### src/rtl/microp_pkg.sv
// Shared register-file constants and the write-back entry layout.
package microp_pkg;

  localparam int unsigned REG_DATA_W = 8;
  localparam int unsigned REG_ADDR_W = 2;

  typedef struct packed {
    logic [REG_ADDR_W-1:0] reg_idx;
    logic [REG_DATA_W-1:0] data;
  } wb_entry_t;

endpackage

### src/rtl/wb_fifo.sv
// Circular write-back queue; also exposes its occupied entries oldest-first
// so the top level can search for forwarding matches.
module wb_fifo
  import microp_pkg::*;
#(
  parameter  int unsigned DEPTH = 4,
  localparam int unsigned PTR_W = $clog2(DEPTH),
  localparam int unsigned CNT_W = PTR_W + 1
) (
  input  logic                  clk,
  input  logic                  reset_n,
  input  logic                  i_push,
  input  wb_entry_t             i_entry,
  input  logic                  i_pop,
  output logic                  o_full,
  output logic                  o_empty,
  output wb_entry_t             o_head,
  output logic [CNT_W-1:0]      o_count,
  output wb_entry_t [DEPTH-1:0] o_entries,
  output logic [DEPTH-1:0]      o_valid
);

  wb_entry_t        r_mem [DEPTH];
  logic [PTR_W-1:0] r_head;
  logic [PTR_W-1:0] r_tail;
  logic [CNT_W-1:0] r_count;
  logic             w_push;
  logic             w_pop;

  assign o_full  = (r_count == CNT_W'(DEPTH));
  assign o_empty = (r_count == '0);
  assign o_count = r_count;
  assign o_head  = r_mem[r_head];

  // A full queue refuses pushes even when it pops on the same edge.
  assign w_push = i_push && !o_full;
  assign w_pop  = i_pop && !o_empty;

  always_ff @(posedge clk or negedge reset_n) begin
    if (!reset_n) begin
      r_head  <= '0;
      r_tail  <= '0;
      r_count <= '0;
    end else begin
      if (w_push) r_tail <= r_tail + PTR_W'(1);
      if (w_pop)  r_head <= r_head + PTR_W'(1);
      case ({w_push, w_pop})
        2'b10:   r_count <= r_count + CNT_W'(1);
        2'b01:   r_count <= r_count - CNT_W'(1);
        default: r_count <= r_count;
      endcase
    end
  end

  // Storage needs no reset: occupancy alone decides which slots are live.
  always_ff @(posedge clk) begin
    if (w_push) r_mem[r_tail] <= i_entry;
  end

  always_comb begin
    o_entries = '0;
    o_valid   = '0;
    for (int unsigned k = 0; k < DEPTH; k++) begin
      o_entries[k] = r_mem[r_head + PTR_W'(k)];
      o_valid[k]   = (CNT_W'(k) < r_count);
    end
  end

endmodule

### src/rtl/regfile_writeback.sv
// Write-back buffer in front of the register file: queues writes, commits one
// per cycle and forwards not-yet-committed data to both read ports.
module regfile_writeback
  import microp_pkg::*;
#(
  parameter  int unsigned DATA_W = REG_DATA_W,
  parameter  int unsigned ADDR_W = REG_ADDR_W,
  parameter  int unsigned DEPTH  = 4,
  localparam int unsigned CNT_W  = $clog2(DEPTH) + 1
) (
  input  logic              clk,
  input  logic              reset_n,
  input  logic              wb_valid,
  output logic              wb_ready,
  input  logic [ADDR_W-1:0] wb_reg,
  input  logic [DATA_W-1:0] wb_data,
  input  logic              drain_en,
  output logic              RegWrite,
  output logic [ADDR_W-1:0] WriteR,
  output logic [DATA_W-1:0] WriteD,
  input  logic [ADDR_W-1:0] Read1,
  input  logic [ADDR_W-1:0] Read2,
  input  logic [DATA_W-1:0] ReadD1_rf,
  input  logic [DATA_W-1:0] ReadD2_rf,
  output logic [DATA_W-1:0] ReadD1,
  output logic [DATA_W-1:0] ReadD2,
  output logic [CNT_W-1:0]  pending_cnt
);

  wb_entry_t             w_in_entry;
  wb_entry_t             w_head;
  wb_entry_t [DEPTH-1:0] w_entries;
  logic [DEPTH-1:0]      w_valid;
  logic                  w_full;
  logic                  w_empty;
  logic                  w_pop;

  assign w_in_entry.reg_idx = wb_reg;
  assign w_in_entry.data    = wb_data;
  assign wb_ready           = !w_full;
  assign w_pop              = drain_en && !w_empty;

  wb_fifo #(.DEPTH(DEPTH)) u_fifo (
    .clk      (clk),
    .reset_n  (reset_n),
    .i_push   (wb_valid),
    .i_entry  (w_in_entry),
    .i_pop    (w_pop),
    .o_full   (w_full),
    .o_empty  (w_empty),
    .o_head   (w_head),
    .o_count  (pending_cnt),
    .o_entries(w_entries),
    .o_valid  (w_valid)
  );

  // Commit stage: the popped head drives the register-file write port next cycle.
  always_ff @(posedge clk or negedge reset_n) begin
    if (!reset_n) begin
      RegWrite <= 1'b0;
      WriteR   <= '0;
      WriteD   <= '0;
    end else if (w_pop) begin
      RegWrite <= 1'b1;
      WriteR   <= w_head.reg_idx;
      WriteD   <= w_head.data;
    end else begin
      RegWrite <= 1'b0;
    end
  end

  // Entries arrive oldest-first, so a later match overrides an earlier one.
  function automatic logic [DATA_W-1:0] fwd(
    input logic [ADDR_W-1:0] idx,
    input logic [DATA_W-1:0] rf_data
  );
    logic [DATA_W-1:0] res;
    res = rf_data;
    if (RegWrite && (WriteR == idx)) res = WriteD;
    for (int unsigned k = 0; k < DEPTH; k++) begin
      if (w_valid[k] && (w_entries[k].reg_idx == idx)) res = w_entries[k].data;
    end
    return res;
  endfunction

  assign ReadD1 = fwd(Read1, ReadD1_rf);
  assign ReadD2 = fwd(Read2, ReadD2_rf);

endmodule

### config.mk
export PLATFORM = asap7
export DESIGN_NAME = regfile_writeback
export DESIGN_NICKNAME = d
export VERILOG_FILES = /design/src/rtl/microp_pkg.sv /design/src/rtl/wb_fifo.sv /design/src/rtl/regfile_writeback.sv
export SDC_FILE = /design/constraint.sdc
export NUM_CORES = 1
export LEC_CHECK = 0
export ABC_AREA = 1
export ABC_CLOCK_PERIOD_IN_PS = 647
export BUFFER_PORTS_ARGS = -buffer_cell BUFx2_ASAP7_75t_R
export CAP_MARGIN = 20
export CORE_MARGIN = 1
export CORE_UTILIZATION = 40
export CORNER = WC
export DETAILED_ROUTE_END_ITERATION = 6
export GPL_ROUTABILITY_DRIVEN = 0
export GPL_TIMING_DRIVEN = 0
export MAX_ROUTING_LAYER = M5
export SLEW_MARGIN = 20
export SYNTH_ARGS = -nofsm -noshare
export SYNTH_HDL_FRONTEND = slang
export SYNTH_SLANG_ARGS = --single-unit
### constraint.sdc
# times in ps, capacitances in fF
create_clock -name clk -period 647 [get_ports clk]
set_clock_uncertainty 20 [all_clocks]
set_input_delay 64.7 -clock clk [delete_from_list [all_inputs] [get_ports clk]]
set_output_delay 64.7 -clock clk [all_outputs]
set_load 0.5 [all_outputs]
== Yosys cells after proc, flatten, opt, wreduce, memory -nomap -nowiden ==
Memory sizes are Yosys's and may differ from the RTL's.
Cells that the tools add are included.

* $add $sub $neg: 6
* Order comparisons: 4
* Equal/unequal tests: 13
* Multiplexer cells: 14
* Reduce and logical (&&, ||, !) cells: 17

{| class="wikitable"
|+ Operator list
! operator !! count
|-
| 8-bit 2-to-1 mux || 10
|-
| 2-bit == test || 10
|-
| 1-bit logical AND || 13
|-
| 1-bit by 3-bit less-than comparator with 1-bit output, first input constant || 2
|-
| 2-bit by 3-bit less-than comparator with 1-bit output, first input constant || 2
|-
| 3-bit one-hot mux with 2 select lines || 1
|-
| 2-bit by 1-bit adder with 2-bit output, second input constant || 2
|-
| 2-bit adder, second input constant || 2
|-
| 3-bit by 1-bit adder with 3-bit output, second input constant || 1
|-
| 3-bit == test, second input constant || 1
|-
| 3-bit zero test || 1
|-
| 1-bit 2-to-1 mux || 3
|-
| 3-bit by 1-bit subtractor with 3-bit output, second input constant || 1
|-
| 2-bit by 1-bit == test with 1-bit output, second input constant || 1
|-
| 2-bit == test, second input constant || 1
|-
| 1-bit zero test || 2
|-
| 2-bit nonzero test || 1
|}

* Register bits after elaboration: 18
* RAM bits: 40
* Input bits: 34
* Output and inout port bits: 31
* Word-level logic and storage cells: 61
* Memories kept: 1

{| class="wikitable"
|+ Memories
! memory !! words !! width !! read ports !! clocked after memory_dff !! wr ports !! RTL line !! source
|-
| u_fifo.r_mem || 4 || 10 || 4 || 0 || 1 || wb_fifo.sv:23 || <nowiki>wb_entry_t r_mem [DEPTH];</nowiki>
|}

== Longest topological paths before layout ==
Gate-level depths: netlist of run 1.

* Word-level depth: 7
* Gate-level depth with buffers: 13
* Depth with buffers taken out: 11

== Modules after synthesis ==
A second synthesis of run 1 with hierarchy kept.

* Cell total of the unflattened synthesis: 723
* Area total of the unflattened synthesis: 85.745 µm²

{| class="wikitable"
|+ By module, submodules not included
! module !! times used !! cells each !! area each (µm²) !! sequential area each (µm²)
|-
| wb_fifo || 1 || 456 || 53.902 || 14.318
|-
| regfile_writeback || 1 || 267 || 31.843 || 4.170
|}

== Worst setup path after synthesis of run 1 ==
No wires, ideal clock.

* Path kind: reg-to-output
* From: register u_fifo.r_head[0]
* To: output ReadD2[2]
* Arrival time: 464.6 ps
* Data required time: 562.3 ps
* Setup slack: 97.7 ps
* Stages on the path, launching flop included: 13
* Buffers on the path: 2
* Cell sequence: DFFASRHQNx1 BUFx6f XOR2x2 INVx4 BUFx6f NAND2x2 AOI21x1 INVx1 NAND2x1 NAND2x1 OAI21x1 AOI21x1 OAI21x1

* Cells in the longest elaborated chain, start to end: 7
* Elaborated cells on any way between the ends: 16
* Those cells by class: 3 x add/sub; 4 x eq/ne; 4 x mux; 4 x reduce/logical; 1 x memory

{| class="wikitable"
|+ Ends and longest elaborated chain
! element !! RTL line !! source
|-
| start, declared || wb_fifo.sv:24 || <nowiki>logic [PTR_W-1:0] r_head;</nowiki>
|-
| start signal, assigned || wb_fifo.sv:46 || <nowiki>if (w_pop) r_head <= r_head + PTR_W'(1);</nowiki>
|-
| 2-bit by 1-bit adder with 2-bit output or memory 4 x 10 bit (tied branches) || n/a ||
|-
| memory 4 x 10 bit (*) || n/a ||
|-
| 2-bit == test or 1-bit logical AND (tied branches) || regfile_writeback.sv:81 || <nowiki>if (w_valid[k] && (w_entries[k].reg_idx == idx)) res = w_entries[k].data;</nowiki>
|-
| 1-bit logical AND or 8-bit 2-to-1 mux (tied branches) || regfile_writeback.sv:81 ||
|-
| 8-bit 2-to-1 mux (2 in a row) || regfile_writeback.sv:81 ||
|-
| 8-bit 2-to-1 mux (*) || regfile_writeback.sv:81 ||
|-
| end, declared || regfile_writeback.sv:26 || <nowiki>output logic [DATA_W-1:0] ReadD2,</nowiki>
|}

Mark *: on every way between the ends. The rest lies on a longest branch, timed or not.

== Worst setup path in the final report of run 1 ==
* From: register u_fifo.r_head[0]
* To: output ReadD1[5]

* Cells in the longest elaborated chain, start to end: 7
* Elaborated cells on any way between the ends: 16
* Those cells by class: 3 x add/sub; 4 x eq/ne; 4 x mux; 4 x reduce/logical; 1 x memory

{| class="wikitable"
|+ Ends and longest elaborated chain
! element !! RTL line !! source
|-
| 2-bit by 1-bit adder with 2-bit output or memory 4 x 10 bit (tied branches) || n/a ||
|-
| memory 4 x 10 bit (*) || n/a ||
|-
| 2-bit == test or 1-bit logical AND (tied branches) || regfile_writeback.sv:81 ||
|-
| 1-bit logical AND or 8-bit 2-to-1 mux (tied branches) || regfile_writeback.sv:81 ||
|-
| 8-bit 2-to-1 mux (2 in a row) || regfile_writeback.sv:81 ||
|-
| 8-bit 2-to-1 mux (*) || regfile_writeback.sv:81 ||
|-
| end, declared || regfile_writeback.sv:25 || <nowiki>output logic [DATA_W-1:0] ReadD1,</nowiki>
|}

Marked as above.

==> results.sh, run 1 <==
export IMPL_status="complete, but fails checks"
export IMPL_violations="setup timing"
export IMPL_synth_xor_area_share=0.02365
export IMPL_die_y_um=16.37
export IMPL_cp_slowest_cell="DFFASRHQNx1"
export IMPL_grt_start_max_net_pins=19
export IMPL_nets=877
export IMPL_layout_setup_ws_ps=-32.20
export IMPL_async_flop_share=0.3103
export IMPL_cts_tree="done"
export IMPL_grt_pass1_wl_um=3068
export IMPL_setup_violations_final=16
export IMPL_yosys_top_cells_area="DFFHQNx1 (14%), OAI21x1 (13%), NAND2x1 (11%)"
export IMPL_crit_type="register to output pin"
export IMPL_cts_path_max_buffers=2
export IMPL_synth_area_per_cell_um2=0.1163
export IMPL_diodes=0
export IMPL_num_fill_cells=1069
export IMPL_cp_max_fo=10
export IMPL_synth_common_cells="NAND2x1 (102), OAI21x1 (94), AO21x1 (84)"
export IMPL_hold_viol_final=0
export IMPL_dr_pass1_iters=3
export IMPL_start_util=0.4111
export IMPL_grt_pass1_vias=6097
export IMPL_synthAdderAreaFrac=0
export IMPL_rows=52
export IMPL_end_kind="output pin"
export IMPL_ys_warn_count=1
export IMPL_cp_arrival_ps=595
export IMPL_coreArea_um2=200.9
export IMPL_startpoint="u_fifo.r_head[0]$_DFFE_PN0P_"
export IMPL_root_buffer="BUFx4"
export IMPL_wl_um=1919
export IMPL_hp_start="drain_en"
export IMPL_dr_first_iter_drc_count=99
export IMPL_crit_required_ps=562
export IMPL_yosys_area_share_simple=0.3317
export IMPL_timing_reg2reg_setup_slack_ps=138
export IMPL_yosysTopAreaCell="DFFHQNx1"
export IMPL_critPathMaxStageDelay_ps=95
export IMPL_synthToLayoutAreaGrowth_pct=18.16
export IMPL_grt_usage=0.1163
export IMPL_netlist_instances=710
export IMPL_vias_per_cell=6.629
export IMPL_hold_class="input pin to register"
export IMPL_drive_gt1_frac=0.3459
export IMPL_period_share=1.050
export IMPL_crit_path_frequent_cell="OAI21x1"
export IMPL_path_cells="BUFx6f -> BUFx12f -> OA21x2 -> NAND2x1 -> OAI21x1 -> OAI21x1 -> NOR3x2 -> BUFx6f -> AO21x1 -> OAI21x1 -> BUFx3"
export IMPL_rsz0062_at_grt="yes"
export IMPL_synth_cell_types=33
export IMPL_cts_max_level=3
export IMPL_synth_compound_area_frac=0.3437
export IMPL_port_buffers=61
export IMPL_routed_via_count=6304
export IMPL_boundaryPins=65
export IMPL_die_x_um=16.37
export IMPL_r2r_start="u_fifo.o_count[1]$_DFFE_PN0P_"
export IMPL_ant_nets=0
export IMPL_hold_end="u_fifo.r_head[1]$_DFFE_PN0P_"
export IMPL_max_cap_violations=0
export IMPL_synth_comb_area_leader="compound AO/OA/AOI/OAI gates"
export IMPL_numCtsBuffers=9
export IMPL_startpoint_type="register"
export IMPL_die_area_um2=267.9
export IMPL_fin_crit_ps=679.2
export IMPL_clk_pin_slew_ps=33
export IMPL_yosys_register_bits=58
export IMPL_reg2reg_to="u_fifo.r_mem[2][2]$_DFFE_PP_"
export IMPL_ys_seq_area_frac=0.2238
export IMPL_overflow=0
export IMPL_insertion_delay_ps=93
export IMPL_dp_hpwl_um=1599
export IMPL_tightest_slew_ps=139.6
export IMPL_wl_per_cell_um=2.018
export IMPL_synth_top_area_frac=0.1412
export IMPL_yosysMostFrequentCell="NAND2x1"
export IMPL_drc=0
export IMPL_slew_headroom=0.5636
export IMPL_whs_path_depth=3
export IMPL_cts_sinks=58
export IMPL_max_freq_ghz=1.472
export IMPL_ys_flop_type="DFFHQNx1"
export IMPL_syn_cell_area_um2=82.60
export IMPL_timing_hold_ws_ps=3.184
export IMPL_final_max_slew_viol_count=0
export IMPL_ff2ff_path_depth=8
==> through the flow <==
stage            util  setup WS [ps]  setup TNS, ps  instances  area [um^2]
2_1_floorplan       -          97.74              0        727        83.34
3_3_place_gp   0.4520          25.20              0        892        90.82
3_5_place_dp   0.4520          20.88              0        892        90.82
4_1_cts        0.4817         -28.84         -404.0        947        96.78
5_1_grt        0.4858         -55.70         -828.3        951        97.60
6_report       0.4858         -32.20         -400.5        951        97.60
==> layout by cell type, fill, tap and decap left out <==
cell type / netlist / final
BUFx4f: 1 / 4
AND3x1: 9 / 9
NOR3x2: 2 / 2
NOR3x1: 13 / 13
NOR2x1: 62 / 56
OAI21x1: 94 / 94
OA22x2: 1 / 1
BUFx6f: 7 / 17
NAND2x2: 3 / 7
BUFx12f: 1 / 2
INVx1: 45 / 45
BUFx2: 29 / 90
AOI21x1: 58 / 58
NOR2x2: 7 / 13
NAND3x1: 15 / 15
BUFx4: 0 / 9
AND2x4: 2 / 3
DFFHQNx1: 40 / 40
OA21x2: 31 / 31
DFFASRHQNx1: 18 / 18
BUFx3: 3 / 35
XNOR2x2: 2 / 2
OR2x2: 3 / 3
OR3x1: 3 / 3
AO21x1: 84 / 84
XOR2x2: 8 / 8
AND2x2: 55 / 54
INVx3: 4 / 5
AND4x1: 1 / 1
INVx2: 2 / 2
INVx4: 2 / 4
NAND2x1: 102 / 98
TIEHIx1: 1 / 18
INVx5: 0 / 1
XOR2x1: 2 / 2
==> per-layer routing <==
layer / vias to the layer above / wire [um] / GRT usage
M4: 34 / 121 / 0.01727
M2: 3435 / 791 / 0.2081
M5: 0 / 38 / 0.01930
M6: 0 / 0 / -
M1: 2594 / - / -
M7: - / 0 / -
M3: 241 / 966 / 0.1869
==> cells by family (layout without fill, tap and decap cells) <==
group           after synthesis  count (layout)
buf+inv                      94             214
other cells                   1              18
flops                        58              58
xor+xnor                     12              12
compound gates              268             268
simple gates                277             277
==> worst max-delay path by stage <==
stage,cells after the start,slack (ps),to
after detailed placement,12,21,ReadD1[1]
after global routing,13,-56,ReadD2[3]
after floorplan,12,98,ReadD2[2]
after global placement,13,25,ReadD1[0]
final,11,-32,ReadD1[5]
after CTS,13,-29,ReadD2[4]
==> sequential cells by signal, indices dropped and copies added, names as in the netlist <==
signal and cells:
u_fifo.r_mem 40, WriteD 8, u_fifo.o_count 3, WriteR 2, u_fifo.r_head 2, u_fifo.r_tail 2
RegWrite 1
==> cell type report <==
class	instances	area, um^2	area share
Clock inverter	4	0.3208	0.003287
Buffer	40	3.922	0.04019
Clock buffer	11	1.152	0.01180
Tie cell	18	0.7873	0.008067
Inverter	53	2.581	0.02644
Multi-Input combinational cell	557	58.38	0.5981
Tap cell	104	3.033	0.03107
Timing Repair Buffer	106	8.938	0.09157
Sequential cell	58	18.49	0.1894
==> critical path: cells and delay by family, from the launching register on <==
kind	cells	cell delay [ps]
AO/OA/AOI/OAI	5	177
buffers and inverters	4	149
flip-flops	1	95
AND/OR/NAND/NOR	2	75
==> what timing repair did <==
| item | CTS | global route |
|---|---|---|
| gates resized for setup | 30 | 16 |
| endpoints found under the hold margin | 47 | 0 |
| pin swaps | 31 | 25 |
| setup buffers | 29 | 4 |
| setup endpoints to repair | 16 | 16 |
| hold buffers | 11 | 0 |
| cloned | 1 | 0 |
Power of run 1 is left out: the tool's default activity adds up to more than one toggle a clock period on the data nets, which glitch-free logic cannot reach.
==> inputs of run 2 (changes only) <==
--- a/config.mk
+++ b/config.mk
@@ -6,12 +6,13 @@
 export NUM_CORES = 1
 export LEC_CHECK = 0
 export ABC_AREA = 1
-export ABC_CLOCK_PERIOD_IN_PS = 647
+export ABC_CLOCK_PERIOD_IN_PS = 770
 export BUFFER_PORTS_ARGS = -buffer_cell BUFx2_ASAP7_75t_R
 export CAP_MARGIN = 20
 export CORE_MARGIN = 1
 export CORE_UTILIZATION = 40
 export CORNER = WC
+export CTS_BUF_LIST = BUFx2_ASAP7_75t_R
 export DETAILED_ROUTE_END_ITERATION = 6
 export GPL_ROUTABILITY_DRIVEN = 0
 export GPL_TIMING_DRIVEN = 0
==> constraint.sdc (replaced) <==
# times in ps, capacitances in fF
create_clock -name clk -period 770 [get_ports clk]
set_clock_uncertainty 20 [all_clocks]
set_input_delay 77 -clock clk [delete_from_list [all_inputs] [get_ports clk]]
set_output_delay 77 -clock clk [all_outputs]
set_load 0.5 [all_outputs]
==> results.sh, run 2 (same netlist as run 1, synthesis figures left out) <==
export IMPL_tightest_slew_ps=163.2
export IMPL_wl_per_cell_um=1.971
export IMPL_crit_buf_inv=4
export IMPL_startpoint_type="register"
export IMPL_start_util=0.4111
export IMPL_max_cap_violations=0
export IMPL_timing_reg2reg_setup_slack_ps=256
export IMPL_die_y_um=16.37
export IMPL_grt_pass1_wl_um=2950
export IMPL_crit_path_frequent_cell="AOI21x1"
export IMPL_tns_ps=0
export IMPL_slew_headroom=0.4899
export IMPL_drc=0
export IMPL_regMostFlops="u_fifo.r_mem"
export IMPL_cts_tree="done"
export IMPL_dr_pass1_iters=3
export IMPL_routed_via_count=6199
export IMPL_overflow=0
export IMPL_period_share=0.9491
export IMPL_port_buffers=61
export IMPL_nets=870
export IMPL_cts_max_level=3
export IMPL_m4WireLength_um=123
export IMPL_cp_slowest_cell="DFFASRHQNx1"
export IMPL_boundaryPins=65
export IMPL_fin_crit_ps=730.8
export IMPL_crit_required_ps=673
export IMPL_critPathMaxStageDelay_ps=102
export IMPL_cp_top_family="buffers and inverters"
export IMPL_diodes=0
export IMPL_cp_max_fo=10
export IMPL_dp_hpwl_um=1599
export IMPL_max_freq_ghz=1.368
export IMPL_hold_class="input pin to async pin"
export IMPL_die_area_um2=267.9
export IMPL_final_common_cell="BUFx2"
export IMPL_wl_m3_um=917
export IMPL_grt_usage=0.1118
export IMPL_numCtsBuffers=9
export IMPL_cts_path_max_buffers=2
export IMPL_insertion_delay_ps=99
export IMPL_timing_hold_ws_ps=11.31
export IMPL_hold_viol_final=0
export IMPL_grt_pass1_vias=5865
export IMPL_cts_sinks=58
export IMPL_end_kind="output pin"
export IMPL_clk_pin_slew_ps=52
export IMPL_wl_um=1861
export IMPL_status="finished, final reports clean"
export IMPL_dr_first_iter_drc_count=90
export IMPL_die_x_um=16.37
export IMPL_root_buffer="BUFx2"
export IMPL_rows=52
export IMPL_path_cells="BUFx6f -> INVx2 -> BUFx2 -> AOI21x1 -> OAI21x1 -> AOI21x1 -> NAND3x1 -> AOI21x1 -> OAI21x1 -> NAND2x1 -> BUFx2"
export IMPL_setup_violations_final=0
export IMPL_grt_start_max_net_pins=19
export IMPL_synthToLayoutAreaGrowth_pct=14.62
export IMPL_utilization=0.4712
export IMPL_cp_arrival_ps=634
export IMPL_largest_register_ffs=40
export IMPL_drt_m2_wl_um=786
export IMPL_num_fill_cells=1068
export IMPL_crit_type="register to output pin"
export IMPL_rsz0062_at_grt="no"
export IMPL_drive_gt1_frac=0.3298
export IMPL_final_cell_mix="BUFx2 (136), NAND2x1 (101), OAI21x1 (94)"
export IMPL_final_max_slew_viol_count=0
export IMPL_ant_nets=0
export IMPL_vias_per_cell=6.567
export IMPL_coreArea_um2=200.9
## run 2: stage by stage
stage	cells	setup slack, ps	area, um^2
detailed placement	892	131.6	90.82
global placement	892	135.9	90.82
CTS	919	14.27	92.79
floorplan	727	208.4	83.34
global route	944	2.126	94.67
finish	944	39.22	94.67
## run 2: cell type report
| type | instances | area [um^2] | share of cell area |
|---|---|---|---|
| Clock inverter | 6 | 0.4374 | 0.004620 |
| Tie cell | 18 | 0.7873 | 0.008317 |
| Buffer | 41 | 3.776 | 0.03989 |
| Sequential cell | 58 | 18.49 | 0.1953 |
| Clock buffer | 9 | 0.6561 | 0.006931 |
| Tap cell | 104 | 3.033 | 0.03203 |
| Inverter | 53 | 2.552 | 0.02695 |
| Timing Repair Buffer | 98 | 7.144 | 0.07547 |
| Multi-Input combinational cell | 557 | 57.80 | 0.6105 |
## run 2: path summary, 6_finish.rpt
check                                                    from                             to  depth (start not counted)
worst max-delay path             u_fifo.r_head[1]$_DFFE_PN0P_                      ReadD1[1]                         11
worst min-delay path                                  reset_n          WriteD[2]$_DFFE_PN0P_                          3
worst max register to register  u_fifo.o_count[1]$_DFFE_PN0P_   u_fifo.r_mem[2][2]$_DFFE_PP_                          8
worst min register to register   u_fifo.r_mem[1][1]$_DFFE_PP_   u_fifo.r_mem[1][1]$_DFFE_PP_                          2
max in group asynchronous                             reset_n             RegWrite$_DFF_PN0_                          3
min in group clk                                     wb_valid  u_fifo.o_count[2]$_DFFE_PN0P_                          4
## run 2: layer usage
layer,share of wire,GRT usage
M5,0.018,0.01593
M4,0.066,0.02081
M7,0,-
M2,0.42,0.2038
M6,0,-
M3,0.49,0.1752
## run 2: worst register-to-register path, stage delays in order (launching register included)
cell and delay (ps):
DFFASRHQNx1 126, AND2x2 54, NAND2x1 26, AND2x2 47
INVx1 35, OR3x1 57, BUFx2 60, NAND2x1 34
OA21x2 35
## run 2: timing repair
item | 4_1_cts | 5_1_grt
gates resized for setup | 0 | 1
endpoints found under the setup margin | 0 | 14
hold buffers | 12 | 0
setup buffers | 0 | 25
endpoints found under the hold margin | 48 | 0
Power of run 2 is left out for the same reason.
==> inputs of run 3 (changes only) <==
--- a/config.mk
+++ b/config.mk
@@ -10,13 +10,14 @@
 export BUFFER_PORTS_ARGS = -buffer_cell BUFx2_ASAP7_75t_R
 export CAP_MARGIN = 20
 export CORE_MARGIN = 1
-export CORE_UTILIZATION = 40
+export CORE_UTILIZATION = 60
 export CORNER = WC
 export CTS_BUF_LIST = BUFx2_ASAP7_75t_R
 export DETAILED_ROUTE_END_ITERATION = 6
 export GPL_ROUTABILITY_DRIVEN = 0
 export GPL_TIMING_DRIVEN = 0
 export MAX_ROUTING_LAYER = M5
+export PLACE_DENSITY = 0.82
 export SLEW_MARGIN = 20
 export SYNTH_ARGS = -nofsm -noshare
 export SYNTH_HDL_FRONTEND = slang
==> results.sh, run 3 (same netlist as run 1, synthesis figures left out) <==
export IMPL_status="finished, final reports clean"
export IMPL_wl_m3_um=895
export IMPL_port_buffers=61
export IMPL_die_x_um=13.73
export IMPL_cts_path_max_buffers=2
export IMPL_numCtsBuffers=9
export IMPL_grt_usage=0.1478
export IMPL_num_fill_cells=700
export IMPL_overflow=0
export IMPL_cts_tree="done"
export IMPL_setup_violations_final=0
export IMPL_end_kind="output pin"
export IMPL_slew_headroom=0.5015
export IMPL_routed_via_count=6245
export IMPL_largest_register_ffs=40
export IMPL_ant_nets=0
export IMPL_cts_sinks=58
export IMPL_seq_area_um2=18.49
export IMPL_root_buffer="BUFx2"
export IMPL_cp_arrival_ps=638
export IMPL_regMostFlops="u_fifo.r_mem"
export IMPL_grt_pass1_wl_um=2820
export IMPL_m4WireLength_um=123
export IMPL_dr_first_iter_drc_count=70
export IMPL_final_max_slew_viol_count=0
export IMPL_coreArea_um2=135.4
export IMPL_diodes=0
export IMPL_cts_max_level=3
export IMPL_hold_viol_final=0
export IMPL_drive_gt1_frac=0.3290
export IMPL_final_cell_mix="BUFx2 (133), NAND2x1 (101), OAI21x1 (94)"
export IMPL_fin_crit_ps=735.3
export IMPL_tns_ps=0
export IMPL_grt_pass1_vias=5854
export IMPL_nets=868
export IMPL_rows=43
export IMPL_hold_class="input pin to async pin"
export IMPL_tightest_slew_ps=159.5
export IMPL_cp_max_fo=10
export IMPL_dp_hpwl_um=1480
export IMPL_die_area_um2=188.6
export IMPL_synthToLayoutAreaGrowth_pct=14.32
export IMPL_max_freq_ghz=1.360
export IMPL_insertion_delay_ps=99
export IMPL_dr_pass1_iters=4
export IMPL_wl_um=1732
export IMPL_final_common_cell="BUFx2"
export IMPL_grt_start_max_net_pins=19
export IMPL_rsz0062_at_grt="no"
export IMPL_crit_required_ps=673
export IMPL_boundaryPins=65
export IMPL_max_cap_violations=0
export IMPL_wl_per_cell_um=1.872
export IMPL_crit_type="register to output pin"
export IMPL_vias_per_cell=6.751
export IMPL_multi_input_area_um2=57.80
export IMPL_timing_reg2reg_setup_slack_ps=261
export IMPL_start_util=0.6099
export IMPL_clk_pin_slew_ps=59
export IMPL_startpoint_type="register"
export IMPL_die_y_um=13.73
export IMPL_drt_m2_wl_um=684
export IMPL_drc=0
export IMPL_period_share=0.9549
[run 3: cell count changes in the layout (fill, tap and decap cells not counted)]
| cell | change |
|---|---|
| BUFx3 | +1 |
| INVx4 | +2 |
| BUFx2 | -3 |
| INVx2 | -2 |
| INVx3 | -1 |
| CKINVDCx5p33 | +1 |
| INVx5 | +1 |
[run 3: critical path, stage by stage (launching register included)]
cell and delay, ps:
DFFASRHQNx1 105, BUFx6f 45, INVx2 43, BUFx2 76
AOI21x1 29, OAI21x1 25, AOI21x1 61, NAND3x1 51
AOI21x1 28, OAI21x1 24, NAND2x1 18, BUFx2 30
[run 3: final cells by class]
type	instances	area share
Clock inverter	7	0.008956
Multi-Input combinational cell	557	0.6121
Sequential cell	58	0.1958
Timing Repair Buffer	96	0.07427
Clock buffer	9	0.006949
Tap cell	86	0.02656
Tie cell	18	0.008338
Inverter	53	0.02702
Buffer	41	0.03999
[run 3: worst paths after layout]
check	to	start	depth (start not counted)
max	ReadD1[7]	u_fifo.r_head[1]$_DFFE_PN0P_	11
min	WriteR[0]$_DFFE_PN0P_	reset_n	3
max reg2reg	u_fifo.r_mem[2][2]$_DFFE_PP_	u_fifo.o_count[1]$_DFFE_PN0P_	8
min reg2reg	u_fifo.r_mem[1][4]$_DFFE_PP_	u_fifo.r_mem[1][4]$_DFFE_PP_	2
max in group asynchronous	u_fifo.r_tail[1]$_DFFE_PN0P_	reset_n	3
min in group clk	u_fifo.r_mem[2][9]$_DFFE_PP_	wb_reg[1]	3
[run 3: what timing repair did]
| action | 4_1_cts | 5_1_grt |
|---|---|---|
| resized for setup | 0 | 1 |
| hold endpoints to repair | 47 | 1 |
| setup endpoints to repair | 0 | 14 |
| setup buffers | 0 | 23 |
| hold buffers | 11 | 1 |
[run 3: per-stage QoR]
| step | worst slack [ps] | area [um^2] | hold slack, ps | instances | utilization |
|---|---|---|---|---|---|
| 2_1_floorplan | 208.4 | 83.34 | 28.75 | 727 | - |
| 3_3_place_gp | 137.0 | 90.29 | 81.00 | 874 | 0.6668 |
| 3_5_place_dp | 129.0 | 90.29 | 82.09 | 874 | 0.6668 |
| 4_1_cts | 7.888 | 92.60 | 0.5426 | 901 | 0.6838 |
| 5_1_grt | 0.5120 | 94.42 | 3.291 | 925 | 0.6972 |
| 6_report | 34.71 | 94.42 | 9.155 | 925 | 0.6972 |
[run 3: per-layer routing]
| metal | GRT usage | share of wire | vias up |
|---|---|---|---|
| M1 | - | - | 2577 |
| M2 | 0.2652 | 0.39 | 3362 |
| M3 | 0.2390 | 0.52 | 273 |
| M4 | 0.01977 | 0.071 | 33 |
| M5 | 0.02368 | 0.017 | 0 |
| M6 | - | 0 | 0 |
| M7 | - | 0 | - |
Power of run 3 is left out for the same reason.
